==> src/rtl/obi_hart_arbiter.sv <==
`default_nettype none
// ============================================================================
//  Module   : obi_hart_arbiter
//  Purpose  : Shares one OBI master port among NHARTS OBI requesters.
//             Address-phase handshakes are arbitrated round-robin. An
//             in-order ID FIFO routes each response back to the hart that
//             issued the request. Grants and responses pass through
//             combinationally, so the arbiter adds no cycles of latency.
//  Ports    : clk_i          - clock
//             rst_ni         - asynchronous active-low reset
//             hart_req_i     - per-hart request (req, we, be, addr, wdata)
//             hart_resp_o    - per-hart response (gnt, rvalid, rdata)
//             bus_req_o      - shared master request
//             bus_resp_i     - shared master response
//             outstanding_o  - current ID FIFO occupancy
//             rvalid_err_o   - sticky flag: bus rvalid seen with FIFO empty
//  Revision : 1.0 - initial release
// ============================================================================

typedef struct packed {
    logic        req;
    logic        we;
    logic [3:0]  be;
    logic [31:0] addr;
    logic [31:0] wdata;
} obi_req_t;

typedef struct packed {
    logic        gnt;
    logic        rvalid;
    logic [31:0] rdata;
} obi_resp_t;

module obi_hart_arbiter #(
    parameter int NHARTS          = 3,
    parameter int MAX_OUTSTANDING = 2,
    localparam int CNT_W          = $clog2(MAX_OUTSTANDING + 1)
) (
    input  logic                     clk_i,
    input  logic                     rst_ni,
    input  obi_req_t  [NHARTS-1:0]   hart_req_i,
    output obi_resp_t [NHARTS-1:0]   hart_resp_o,
    output obi_req_t                 bus_req_o,
    input  obi_resp_t                bus_resp_i,
    output logic      [CNT_W-1:0]    outstanding_o,
    output logic                     rvalid_err_o
);

    localparam int c_id_w  = (NHARTS > 1) ? $clog2(NHARTS) : 1;
    localparam int c_ptr_w = (MAX_OUTSTANDING > 1) ? $clog2(MAX_OUTSTANDING) : 1;

    localparam logic [c_id_w-1:0]  c_last_id  = c_id_w'(NHARTS - 1);
    localparam logic [c_ptr_w-1:0] c_last_ptr = c_ptr_w'(MAX_OUTSTANDING - 1);
    localparam logic [CNT_W-1:0]   c_max_cnt  = CNT_W'(MAX_OUTSTANDING);

    logic [c_id_w-1:0]  r_rr_ptr;
    logic [c_id_w-1:0]  r_fifo [MAX_OUTSTANDING];
    logic [c_ptr_w-1:0] r_wr_ptr;
    logic [c_ptr_w-1:0] r_rd_ptr;
    logic [CNT_W-1:0]   r_count;
    logic               r_err;

    logic [c_id_w-1:0]  w_sel;
    logic [c_id_w-1:0]  w_idx;
    logic               w_any_req;
    logic               w_full;
    logic               w_bus_req;
    logic               w_push;
    logic               w_pop;
    logic               w_stray;
    logic [c_id_w-1:0]  w_head;

    // Round-robin scan: first requesting hart at or after r_rr_ptr wins.
    always_comb begin : p_select
        w_sel     = r_rr_ptr;
        w_idx     = '0;
        w_any_req = 1'b0;
        for (int k = 0; k < NHARTS; k++) begin
            w_idx = c_id_w'((int'(r_rr_ptr) + k) % NHARTS);
            if (!w_any_req && hart_req_i[w_idx].req) begin
                w_sel     = w_idx;
                w_any_req = 1'b1;
            end
        end
    end

    // No bypass when full: a pop in the same cycle does not free a slot
    // until the next cycle. The request is also masked while reset is held
    // so the bus sees idle outputs as soon as reset asserts.
    assign w_full    = (r_count == c_max_cnt);
    assign w_bus_req = w_any_req & ~w_full & rst_ni;
    assign w_push    = w_bus_req & bus_resp_i.gnt;
    assign w_pop     = bus_resp_i.rvalid & (r_count != '0);
    assign w_stray   = bus_resp_i.rvalid & (r_count == '0);
    assign w_head    = r_fifo[r_rd_ptr];

    always_comb begin : p_bus_mux
        bus_req_o = '0;
        if (w_bus_req) begin
            bus_req_o     = hart_req_i[w_sel];
            bus_req_o.req = 1'b1;
        end
    end

    for (genvar gi = 0; gi < NHARTS; gi++) begin : g_resp
        assign hart_resp_o[gi].gnt    = w_push & (w_sel == c_id_w'(gi));
        assign hart_resp_o[gi].rvalid = w_pop & (w_head == c_id_w'(gi));
        assign hart_resp_o[gi].rdata  = bus_resp_i.rdata;
    end

    always_ff @(posedge clk_i or negedge rst_ni) begin : p_state
        if (!rst_ni) begin
            r_rr_ptr <= '0;
            r_wr_ptr <= '0;
            r_rd_ptr <= '0;
            r_count  <= '0;
            r_err    <= 1'b0;
            r_fifo   <= '{default: '0};
        end else begin
            if (w_push) begin
                r_fifo[r_wr_ptr] <= w_sel;
                r_wr_ptr         <= (r_wr_ptr == c_last_ptr) ? '0 : r_wr_ptr + 1'b1;
                r_rr_ptr         <= (w_sel == c_last_id) ? '0 : w_sel + 1'b1;
            end
            if (w_pop) begin
                r_rd_ptr <= (r_rd_ptr == c_last_ptr) ? '0 : r_rd_ptr + 1'b1;
            end
            // Simultaneous push and pop leaves the occupancy unchanged.
            if (w_push && !w_pop) begin
                r_count <= r_count + 1'b1;
            end else if (!w_push && w_pop) begin
                r_count <= r_count - 1'b1;
            end
            if (w_stray) begin
                r_err <= 1'b1;
            end
        end
    end

    assign outstanding_o = r_count;
    assign rvalid_err_o  = r_err;

endmodule

`default_nettype wire

==> config.mk <==
export PLATFORM = asap7
export DESIGN_NAME = obi_hart_arbiter
export DESIGN_NICKNAME = d
export VERILOG_FILES = /design/src/rtl/obi_hart_arbiter.sv
export SDC_FILE = /design/constraint.sdc
export NUM_CORES = 1
export LEC_CHECK = 0
export BUFFER_PORTS_ARGS = -buffer_cell BUFx2_ASAP7_75t_R
export CAP_MARGIN = 20
export CORE_AREA = 1 1 13.6 13.8
export CORNER = WC
export DETAILED_ROUTE_END_ITERATION = 10
export DIE_AREA = 0 0 14.6 14.8
export HOLD_SLACK_MARGIN = 15.0
export PLACE_DENSITY_LB_ADDON = 0.2
export SKIP_CTS_REPAIR_TIMING = 1
export SKIP_LAST_GASP = 1
export SLEW_MARGIN = 10
export SYNTH_ARGS = -nofsm -noshare
export SYNTH_HDL_FRONTEND = slang
export SYNTH_SLANG_ARGS = --single-unit
export TNS_END_PERCENT = 1
==> constraint.sdc <==
# times in ps, capacitances in fF
create_clock -name clk_i -period 860 [get_ports clk_i]
set_input_delay 129 -clock clk_i [delete_from_list [all_inputs] [get_ports clk_i]]
set_output_delay 129 -clock clk_i [all_outputs]
set_load 3 [all_outputs]
== Word level (Yosys, flattened, before mapping) ==
Cells that the tools add are included.

* Magnitude comparators: 7
* Add/subtract/negate cells: 7
* Divide/modulo/power cells: 3
* Multiplexer cells: 26
* Bitwise gates (word level): 14
* Reductions and logical operators: 14
* Equal/unequal tests: 5

{| class="wikitable"
|+ Operators with widths
! kind !! count
|-
| 70-bit binary-select mux with 2-bit select || 4
|-
| 70-bit two-way mux || 4
|-
| 69-bit two-way mux || 1
|-
| 32-bit by 3-bit modulo with 32-bit output (second input constant) || 2
|-
| 3-bit by 3-bit modulo with 32-bit output (second input constant) || 1
|-
| 2-bit two-way mux || 10
|-
| 2-bit by 3-bit < comparator with 1-bit output (second input constant) || 4
|-
| 1-bit bitwise AND || 11
|-
| 2-bit == test (second input constant) || 3
|-
| 2-bit logical NOT || 3
|-
| 1-bit logical AND || 5
|-
| 1-bit two-way mux || 5
|-
| 2-bit by 1-bit adder with 2-bit output (second input constant) || 2
|-
| 4-bit bitwise mux || 1
|-
| 2-bit by 1-bit == test with 1-bit output (second input constant) || 2
|-
| 2-bit greater-or-equal comparator (second input constant) || 2
|-
| 1-bit logical NOT || 4
|-
| 1-bit NOT with 2-bit output || 2
|-
| 2-bit nonzero test || 2
|-
| 2-bit by 1-bit adder with 3-bit output (second input constant) || 1
|-
| 2-bit by 2-bit adder with 3-bit output (second input constant) || 1
|-
| 1-bit adder (second input constant) || 2
|-
| 2-bit demux with 1-bit select || 1
|-
| 2-bit by 1-bit < comparator with 1-bit output (second input constant) || 1
|-
| 2 further kinds || 2
|}

* Register bits: 11
* Logic and storage cells: 83
* Bits of input ports: 246
* Output and inout bits: 175

== Depth between registers and ports, before layout ==
Gate-level depths: netlist of run 1.

* Depth after elaboration: 17
* Mapped depth: 7
* Gate-level depth less buffers: 5

== Least setup slack after synthesis of run 1 ==
No wires, ideal clock.

* Path type: input to output
* From: input port hart_req_i[69] (netlist bit)
* To: output port bus_req_o[40] (netlist bit)
* Path buffers: 4
* Required time: 731.0 ps
* Stages on the path: 7
* Arrival: 400.0 ps
* Path slack: 331.0 ps
* Path through: BUFx6f > OR3x1 > OA211x2 > BUFx6f > BUFx12f > BUFx3 > OA21x2

{| class="wikitable"
|+ RTL lines
! element !! line !! RTL
|-
| from (decl) || 41 || <nowiki>input obi_req_t [NHARTS-1:0] hart_req_i,</nowiki>
|-
| to (decl) || 43 || <nowiki>output obi_req_t bus_req_o,</nowiki>
|}

==> results of run 1 <==
==> synth_stat cells, drive strengths merged <==
| master | number |
|---|---|
| OA211 | 3 |
| NAND3 | 1 |
| AND4 | 3 |
| AOI22 | 1 |
| NOR2 | 6 |
| XNOR2 | 3 |
| NAND2 | 3 |
| AO211 | 1 |
| AO21 | 8 |
| AO22 | 69 |
| AND3 | 5 |
| OR2 | 3 |
| INV | 13 |
| OA21 | 146 |
| AND2 | 5 |
| OR3 | 2 |
| XOR2 | 1 |
| AO32 | 4 |
| AND5 | 1 |
| AOI21 | 3 |
| BUF | 139 |
| DFFASRHQN | 11 |
| OAI21 | 2 |
| TIEHI | 1 |
==> per-stage QoR <==
step / hold WS, ps / area, µm² / power [W]
after CTS: 64.6 / 60.2 / 0.000242
after detailed placement: 95.0 / 59.8 / 0.000232
final: 62.4 / 60.2 / 0.000241
after global placement: 92.0 / 59.8 / 0.000231
after floorplan: 86.4 / 45.7 / 0.000197
after global routing: 63.7 / 60.2 / 0.000252
==> kinds of logic (layout without fill, tap and decap cells) <==
logic type / Yosys count / count (layout) / share of synthesized area [%]
AO/OA/AOI/OAI: 237 / 237 / 58.4
AND/OR/NAND/NOR: 29 / 29 / 6.05
other: 1 / 11 / 0.0966
XOR/XNOR: 4 / 4 / 1.42
buffers and inverters: 152 / 316 / 24.8
flip-flops: 11 / 11 / 9.21
==> registers in the layout, indices dropped and copies added (netlist names) <==
name and count:
outstanding_o 2, r_fifo 4, r_rd_ptr 1, r_rr_ptr 2
r_wr_ptr 1, rvalid_err_o 1
==> routing by layer <==
layer	vias up	global-route usage, %
M2	2402	18.9
M4	251	3.65
M5	61	5.18
M1	1821	-
M3	413	15.8
M7	-	0
M6	0	1.34
==> layout make-up <==
| class | instances | area, µm² | area share (%) |
|---|---|---|---|
| Multi-Input combinational cell | 270 | 29.8 | 49.6 |
| Inverter | 13 | 0.583 | 0.969 |
| Timing Repair Buffer | 299 | 22.0 | 36.6 |
| Clock buffer | 4 | 0.379 | 0.630 |
| Tie cell | 11 | 0.481 | 0.799 |
| Tap cell | 94 | 2.74 | 4.55 |
| Sequential cell | 11 | 4.17 | 6.93 |
==> critical path: stages (launching register included) <==
cell and delay, ps:
DFFASRHQNx1 128, INVx1 49, AO21x1 43, AO21x2 118, BUFx3 89, AO22x1 50, OA21x2 32, BUFx2 35
==> where the power goes <==
| part | internal, W | total, W | switching [W] |
|---|---|---|---|
| clock | 0.00000577 | 0.00000981 | 0.00000404 |
| combinational | 0.000104 | 0.000202 | 0.0000974 |
| sequential | 0.0000204 | 0.0000292 | 0.00000877 |
==> cell usage in the layout, fill, tap and decap left out, drive strengths merged <==
cell       count
AO32           4
DFFASRHQN     11
AOI22          1
NOR2           6
AND3           5
OAI21          2
OA21         146
AND2           5
TIEHI         11
OR3            2
XNOR2          3
AO211          1
OR2            3
INV           13
AND5           1
AO21           8
XOR2           1
OA211          3
AND4           3
BUF          303
NAND2          3
NAND3          1
AOI21          3
AO22          69
==> worst max-delay path by stage <==
stage	slack, ps	end	from
CTS	106	bus_req_o[54]	r_rr_ptr[0]
floorplan	331	bus_req_o[40]	hart_req_i[69]
global route	68	bus_req_o[59]	r_rr_ptr[0]
global placement	168	bus_req_o[54]	hart_req_i[69]
finish	92	bus_req_o[63]	r_rr_ptr[0]
detailed placement	159	bus_req_o[54]	hart_req_i[139]
==> impl_metrics.env, run 1 <==
export IMPL_outcome="completed"
export IMPL_setup_viol=0
export IMPL_h_tree_depth=1
export IMPL_clk_pin_slew_ps=24
export IMPL_dr_wl_m3_um=695
export IMPL_power_density_nw_per_um2=4000
export IMPL_nets=855
export IMPL_grt_pass1_wl_um=2480
export IMPL_dieArea_um2=216
export IMPL_synth_top_area_share_pct=32.9
export IMPL_crit_reg2reg_launch="outstanding_o[0]"
export IMPL_min_period_over_period_pct=89.3
export IMPL_port_buffers=292
export IMPL_start_util_pct=28.5
export IMPL_grt_ovfl_total=0
export IMPL_routed_wl_um=1740
export IMPL_synth_largest_area_cell="OA21x2"
export IMPL_area_delta_synth_final_pct=33.0
export IMPL_m4_length_um=234
export IMPL_die_w_um=14.6
export IMPL_rr_endpoint="r_fifo[1]"
export IMPL_leakage_nw=749
export IMPL_routabilityCongestion=0.574
export IMPL_synth_cells=434
export IMPL_clockRootBuffer="BUFx4"
export IMPL_grt_max_degree=51
export IMPL_tns_ps=0
export IMPL_drive_above_1_share_pct=77.0
export IMPL_grt_pass1_vias=4707
export IMPL_syn_area_um2=45.3
export IMPL_grt_usage_pct=8.97
export IMPL_worst_ep_arrival_time_ps=639
export IMPL_m2_length_um=585
export IMPL_cts_buffer_depth=2
export IMPL_slew_violations=0
export IMPL_antenna_cells=0
export IMPL_wl_per_cell_um=2.48
export IMPL_setup_ws_ps=91.8
export IMPL_path_class="register to output pin"
export IMPL_die_h_um=14.8
export IMPL_synth_area_top_cells="OA21x2, BUFx2, AO22x1"
export IMPL_skew_ps=2.32
export IMPL_drt_iter0_markers=118
export IMPL_cts_sinks=11
export IMPL_slew_headroom_pct=25.1
export IMPL_worstMarginPinSlew_ps=240
export IMPL_pin_count=421
export IMPL_avgSynthCellArea_um2=0.104
export IMPL_drtPass1Iterations=4
export IMPL_layoutNonFillerInstCount=702
export IMPL_dr_max_layer_used="M6"
export IMPL_worstRegToRegCells=6
export IMPL_timing_final_hold_violations=0
export IMPL_irDropWorstVdd_uv=769
export IMPL_period_needed_ps=768
export IMPL_ys_seq_area_share_pct=9.21
export IMPL_dpl_worst_slack_ps=159
export IMPL_hpwl_um=1400
export IMPL_cap_violations=0
export IMPL_antenna_left=0
export IMPL_yosysWarningCount=1
export IMPL_end_kind="output pin"
export IMPL_rrSetupSlack_ps=298
export IMPL_required_ps=731
export IMPL_fin_util_pct=37.9
export IMPL_viasPerCell=7.05
export IMPL_drc=0
export IMPL_dp_cells=698
export IMPL_clock_latency_ps=68
export IMPL_ys_ff_latch=11
export IMPL_cp_start_kind="register"
export IMPL_synth_cell_types=30
export IMPL_nFillCells=840
export IMPL_cts_buffers=3
export IMPL_crit_fanout=50
export IMPL_hp_class="primary input to asynchronous set/reset pin"
export IMPL_core_um2=159
export IMPL_rows=47
export IMPL_cts_tree="built"
export IMPL_fmax_ghz=1.30
export IMPL_rsz0062_at_grt="no"
export IMPL_vias=4948
Power figures use the tool's default switching activity.
==> run 2: changes to the inputs <==
--- a/config.mk
+++ b/config.mk
@@ -5,12 +5,14 @@
 export SDC_FILE = /design/constraint.sdc
 export NUM_CORES = 1
 export LEC_CHECK = 0
-export BUFFER_PORTS_ARGS = -buffer_cell BUFx2_ASAP7_75t_R
 export CAP_MARGIN = 20
-export CORE_AREA = 1 1 13.6 13.8
+export CELL_PAD_IN_SITES_DETAIL_PLACEMENT = 0
+export CELL_PAD_IN_SITES_GLOBAL_PLACEMENT = 1
+export CORE_AREA = 1 1 13.5 13.7
 export CORNER = WC
 export DETAILED_ROUTE_END_ITERATION = 10
-export DIE_AREA = 0 0 14.6 14.8
+export DIE_AREA = 0 0 14.5 14.7
+export DONT_BUFFER_PORTS = 1
 export HOLD_SLACK_MARGIN = 15.0
 export PLACE_DENSITY_LB_ADDON = 0.2
 export SKIP_CTS_REPAIR_TIMING = 1
==> impl_metrics.env, run 2 (synthesis results as in run 1) <==
export IMPL_clk_pin_slew_ps=26
export IMPL_viasPerCell=9.03
export IMPL_hpwl_um=1200
export IMPL_antenna_left=0
export IMPL_timing_final_hold_violations=0
export IMPL_routed_wl_um=1470
export IMPL_fin_total_pwr_w=0.000205
export IMPL_final_cell_mix="OA21x2, AO22x1, INVx1"
export IMPL_critPathSlowestCell="DFFASRHQNx1"
export IMPL_grt_use_m3_pct=12.3
export IMPL_worstRegToRegCells=6
export IMPL_worst_ep_arrival_time_ps=621
export IMPL_area_delta_synth_final_pct=-14.4
export IMPL_tns_ps=0
export IMPL_required_ps=731
export IMPL_pin_count=421
export IMPL_cts_buffers=3
export IMPL_antenna_cells=0
export IMPL_fmax_ghz=1.33
export IMPL_dp_cells=402
export IMPL_path_class="register to output pin"
export IMPL_nets=561
export IMPL_setup_viol=0
export IMPL_cap_violations=0
export IMPL_outcome="completed"
export IMPL_routabilityCongestion=0.532
export IMPL_irDropWorstVdd_uv=823
export IMPL_core_um2=155
export IMPL_grt_busiest_layer="M2"
export IMPL_rsz0062_at_grt="no"
export IMPL_grt_max_degree=45
export IMPL_drive_above_1_share_pct=55.4
export IMPL_slew_violations=0
export IMPL_final_common_cell="OA21x2"
export IMPL_path_cells="INVx1 -> AO21x1 -> AO21x2 -> BUFx2 -> AO22x1 -> OA21x2"
export IMPL_placed_area_um2=38.3
export IMPL_nFillCells=713
export IMPL_crit_fanout=36
export IMPL_regArea_um2=4.17
export IMPL_drc=0
export IMPL_setup_ws_ps=110
export IMPL_wl_per_cell_um=3.63
export IMPL_skew_ps=3.10
export IMPL_clock_latency_ps=70
export IMPL_min_period_over_period_pct=87.2
export IMPL_grt_pass1_wl_um=2020
export IMPL_cp_start_kind="register"
export IMPL_largest_reg_flops=4
export IMPL_clockRootBuffer="BUFx4"
export IMPL_multi_input_area_um2=29.8
export IMPL_m2_length_um=469
export IMPL_die_h_um=14.7
export IMPL_slew_headroom_pct=26.9
export IMPL_worstMarginPinSlew_ps=234
export IMPL_h_tree_depth=1
export IMPL_dpl_worst_slack_ps=187
export IMPL_cts_sinks=11
export IMPL_layoutNonFillerInstCount=406
export IMPL_stdcell_area_um2=38.8
export IMPL_slowest_delay_ps=126
export IMPL_m4_length_um=241
export IMPL_grt_usage_pct=7.52
export IMPL_dieArea_um2=213
export IMPL_drtPass1Iterations=2
export IMPL_port_buffers=0
export IMPL_power_density_nw_per_um2=5280
export IMPL_rows=46
export IMPL_cts_tree="built"
export IMPL_period_needed_ps=750
export IMPL_hp_class="primary input to asynchronous set/reset pin"
export IMPL_grt_ovfl_total=0
export IMPL_grt_pass1_vias=3416
export IMPL_m4_usage_pct=5.01
export IMPL_vias=3668
export IMPL_rrSetupSlack_ps=280
export IMPL_leakage_nw=422
export IMPL_top_register="r_fifo"
export IMPL_cts_buffer_depth=2
export IMPL_drt_iter0_markers=67
export IMPL_start_util_pct=29.2
export IMPL_dr_wl_m3_um=537
export IMPL_die_w_um=14.5
export IMPL_grt_use_m2_pct=14.5
export IMPL_end_kind="output pin"
run 2: cell count changes in the layout (fill, tap and decap cells not counted), sizes merged:
cell / before / now
BUF: 303 / 9
run 2: worst max-delay path, delay by kind of cell, from the launching register on:
kind / cells / cell delay, ps
AOI/OAI and AO/OA: 4 / 245
DFF: 1 / 126
buffers and inverters: 2 / 161
run 2: final cells by class:
| class | instances | area share, % |
|---|---|---|
| clock buffers | 4 | 1.32 |
| well taps | 92 | 6.92 |
| flip-flops and latches | 11 | 10.8 |
| repair buffers | 5 | 1.32 |
| inverters | 13 | 1.50 |
| multi-input cells | 270 | 76.9 |
| tie cells | 11 | 1.24 |
run 2: worst paths after layout:
check	from	endpoint
worst min register to register	r_fifo[1]	r_fifo[1]
worst max register to register	outstanding_o[0]	r_fifo[1]
worst min-delay path	rst_ni	outstanding_o[1]
worst max-delay path	r_rr_ptr[0]	bus_req_o[65]
min in group clk_i	bus_resp_i[32]	outstanding_o[1]
max in group asynchronous	rst_ni	r_rr_ptr[1]
run 2: metrics by stage:
step | hold slack (ps) | util [%]
2_1_floorplan | 86.4 | -
3_3_place_gp | 93.6 | 24.7
3_5_place_dp | 92.1 | 24.7
4_1_cts | 22.1 | 25.0
5_1_grt | 19.4 | 25.0
6_report | 23.6 | 25.0
run 2: routing by layer:
| metal | vias up | part of all wire, % |
|---|---|---|
| M4 | 269 | 16 |
| M7 | - | 0 |
| M3 | 375 | 36 |
| M2 | 1745 | 32 |
| M6 | 4 | 1.2 |
| M5 | 42 | 14 |
| M1 | 1233 | - |
run 2: power breakdown:
group	switching (W)	leakage, nW	internal (W)	total, W
Clock	0.00000450	9.19	0.00000869	0.0000132
Sequential	0.00000855	28.6	0.0000204	0.0000290
Combinational	0.0000870	384	0.0000754	0.000163
Total	0.000100	422	0.000104	0.000205
==> run 3: changes to the inputs <==
==> config.mk (replaced) <==
export PLATFORM = asap7
export DESIGN_NAME = obi_hart_arbiter
export DESIGN_NICKNAME = d
export VERILOG_FILES = /design/src/rtl/obi_hart_arbiter.sv
export SDC_FILE = /design/constraint.sdc
export NUM_CORES = 1
export LEC_CHECK = 0
export BUFFER_PORTS_ARGS = -buffer_cell BUFx2_ASAP7_75t_R
export CAP_MARGIN = 20
export CELL_PAD_IN_SITES_DETAIL_PLACEMENT = 0
export CELL_PAD_IN_SITES_GLOBAL_PLACEMENT = 1
export CORE_ASPECT_RATIO = 1.75
export CORE_UTILIZATION = 25
export CORNER = WC
export DETAILED_ROUTE_END_ITERATION = 10
export HOLD_SLACK_MARGIN = 15.0
export PLACE_DENSITY_LB_ADDON = 0.2
export SKIP_CTS_REPAIR_TIMING = 1
export SKIP_LAST_GASP = 1
export SYNTH_ARGS = -nofsm -noshare
export SYNTH_HDL_FRONTEND = slang
export SYNTH_SLANG_ARGS = --single-unit
export TNS_END_PERCENT = 1
==> impl_metrics.env, run 3 (synthesis results as in run 1) <==
export IMPL_outcome="completed"
export IMPL_rr_endpoint="r_rr_ptr[1]"
export IMPL_clockRootBuffer="BUFx4"
export IMPL_fin_total_pwr_w=0.000240
export IMPL_min_period_over_period_pct=87.6
export IMPL_setup_viol=0
export IMPL_clk_pin_slew_ps=24
export IMPL_timing_final_hold_violations=0
export IMPL_irDropWorstVdd_uv=791
export IMPL_nets=854
export IMPL_worstRegToRegCells=5
export IMPL_crit_start="r_rr_ptr[0]"
export IMPL_drt_iter0_markers=11
export IMPL_tns_ps=0
export IMPL_grt_max_degree=53
export IMPL_slew_violations=0
export IMPL_routed_wl_um=1820
export IMPL_grt_ovfl_total=0
export IMPL_cp_start_kind="register"
export IMPL_grt_pass1_vias=4779
export IMPL_core_um2=177
export IMPL_dieArea_um2=241
export IMPL_crit_fanout=41
export IMPL_rsz0062_at_grt="no"
export IMPL_clock_latency_ps=69
export IMPL_hp_class="primary input to asynchronous set/reset pin"
export IMPL_viasPerCell=6.68
export IMPL_final_cell_mix="BUFx2, OA21x2, AO22x1"
export IMPL_largest_reg_flops=4
export IMPL_crit_reg2reg_launch="r_rr_ptr[0]"
export IMPL_top_register="r_fifo"
export IMPL_worstMarginPinSlew_ps=146
export IMPL_start_util_pct=25.5
export IMPL_drive_above_1_share_pct=76.9
export IMPL_area_delta_synth_final_pct=35.3
export IMPL_rows=65
export IMPL_final_common_cell="BUFx2"
export IMPL_required_ps=731
export IMPL_path_class="register to output pin"
export IMPL_layoutNonFillerInstCount=737
export IMPL_grt_pass1_wl_um=2610
export IMPL_placed_area_um2=60.9
export IMPL_pin_count=421
export IMPL_cts_buffers=3
export IMPL_port_buffers=292
export IMPL_drtPass1Iterations=2
export IMPL_period_needed_ps=753
export IMPL_end_kind="output pin"
export IMPL_leakage_nw=749
export IMPL_die_w_um=12.2
export IMPL_cts_buffer_depth=2
export IMPL_antenna_left=0
export IMPL_worst_ep_arrival_time_ps=624
export IMPL_fmax_ghz=1.33
export IMPL_drc=0
export IMPL_nFillCells=989
export IMPL_h_tree_depth=1
export IMPL_wl_per_cell_um=2.47
export IMPL_stdcell_area_um2=61.2
export IMPL_slew_headroom_pct=54.5
export IMPL_rrSetupSlack_ps=376
export IMPL_routabilityCongestion=0.575
export IMPL_antenna_cells=0
export IMPL_cts_sinks=11
export IMPL_skew_ps=2.63
export IMPL_vias=4925
export IMPL_power_density_nw_per_um2=3910
export IMPL_cts_tree="built"
export IMPL_hpwl_um=1520
export IMPL_grt_usage_pct=8.52
export IMPL_die_h_um=19.8
export IMPL_cap_violations=0
export IMPL_dp_cells=733
export IMPL_endpoint="bus_req_o[10]"
run 3: area by class of cell:
| cell class | instances | area, µm² | share of cell area [%] |
|---|---|---|---|
| multi-input combinational | 270 | 29.8 | 48.7 |
| clock buffer | 4 | 0.379 | 0.619 |
| tie | 11 | 0.481 | 0.786 |
| timing repair buffer | 298 | 22.0 | 35.9 |
| tap | 130 | 3.79 | 6.19 |
| sequential | 11 | 4.17 | 6.81 |
| inverter | 13 | 0.583 | 0.952 |
run 3: stage by stage:
| stage | setup slack (ps) | util, % | hold slack (ps) |
|---|---|---|---|
| CTS | 106 | 34.6 | 63.7 |
| floorplan | 331 | - | 86.4 |
| finish | 107 | 34.6 | 64.3 |
| global placement | 171 | 34.3 | 94.8 |
| detailed placement | 160 | 34.3 | 94.8 |
| global route | 78.6 | 34.6 | 63.1 |
run 3: critical path, cell delays in order (launching register included):
cell and delay [ps]:
DFFASRHQNx1 130, INVx1 47, AO21x1 42, AO21x2 87, BUFx3 96, AO22x1 62
OA21x2 34, BUFx2 36
run 3: power by group:
part | switching, W | total [W] | internal [W] | leakage (nW)
Clock | 0.00000405 | 0.00000983 | 0.00000577 | 5.89
Combinational | 0.0000967 | 0.000200 | 0.000103 | 715
Sequential | 0.00000895 | 0.0000294 | 0.0000204 | 28.6
run 3: worst min path at each step:
stage	from	end	slack, ps
after floorplan	r_fifo[1]	r_fifo[1]	86
after global placement	r_fifo[1]	r_fifo[1]	95
after detailed placement	r_fifo[1]	r_fifo[1]	95
after CTS	rst_ni	outstanding_o[0]	64
after global routing	rst_ni	r_wr_ptr	63
final	rst_ni	r_wr_ptr	64
run 3: routing by layer:
| metal | global-route usage (%) | vias up | wire length [µm] |
|---|---|---|---|
| M3 | 16.4 | 392 | 773 |
| M7 | 0 | - | 0 |
| M4 | 3.04 | 334 | 198 |
| M1 | - | 1819 | - |
| M6 | 0.187 | 2 | 3 |
| M2 | 14.6 | 2360 | 509 |
| M5 | 7.93 | 18 | 333 |
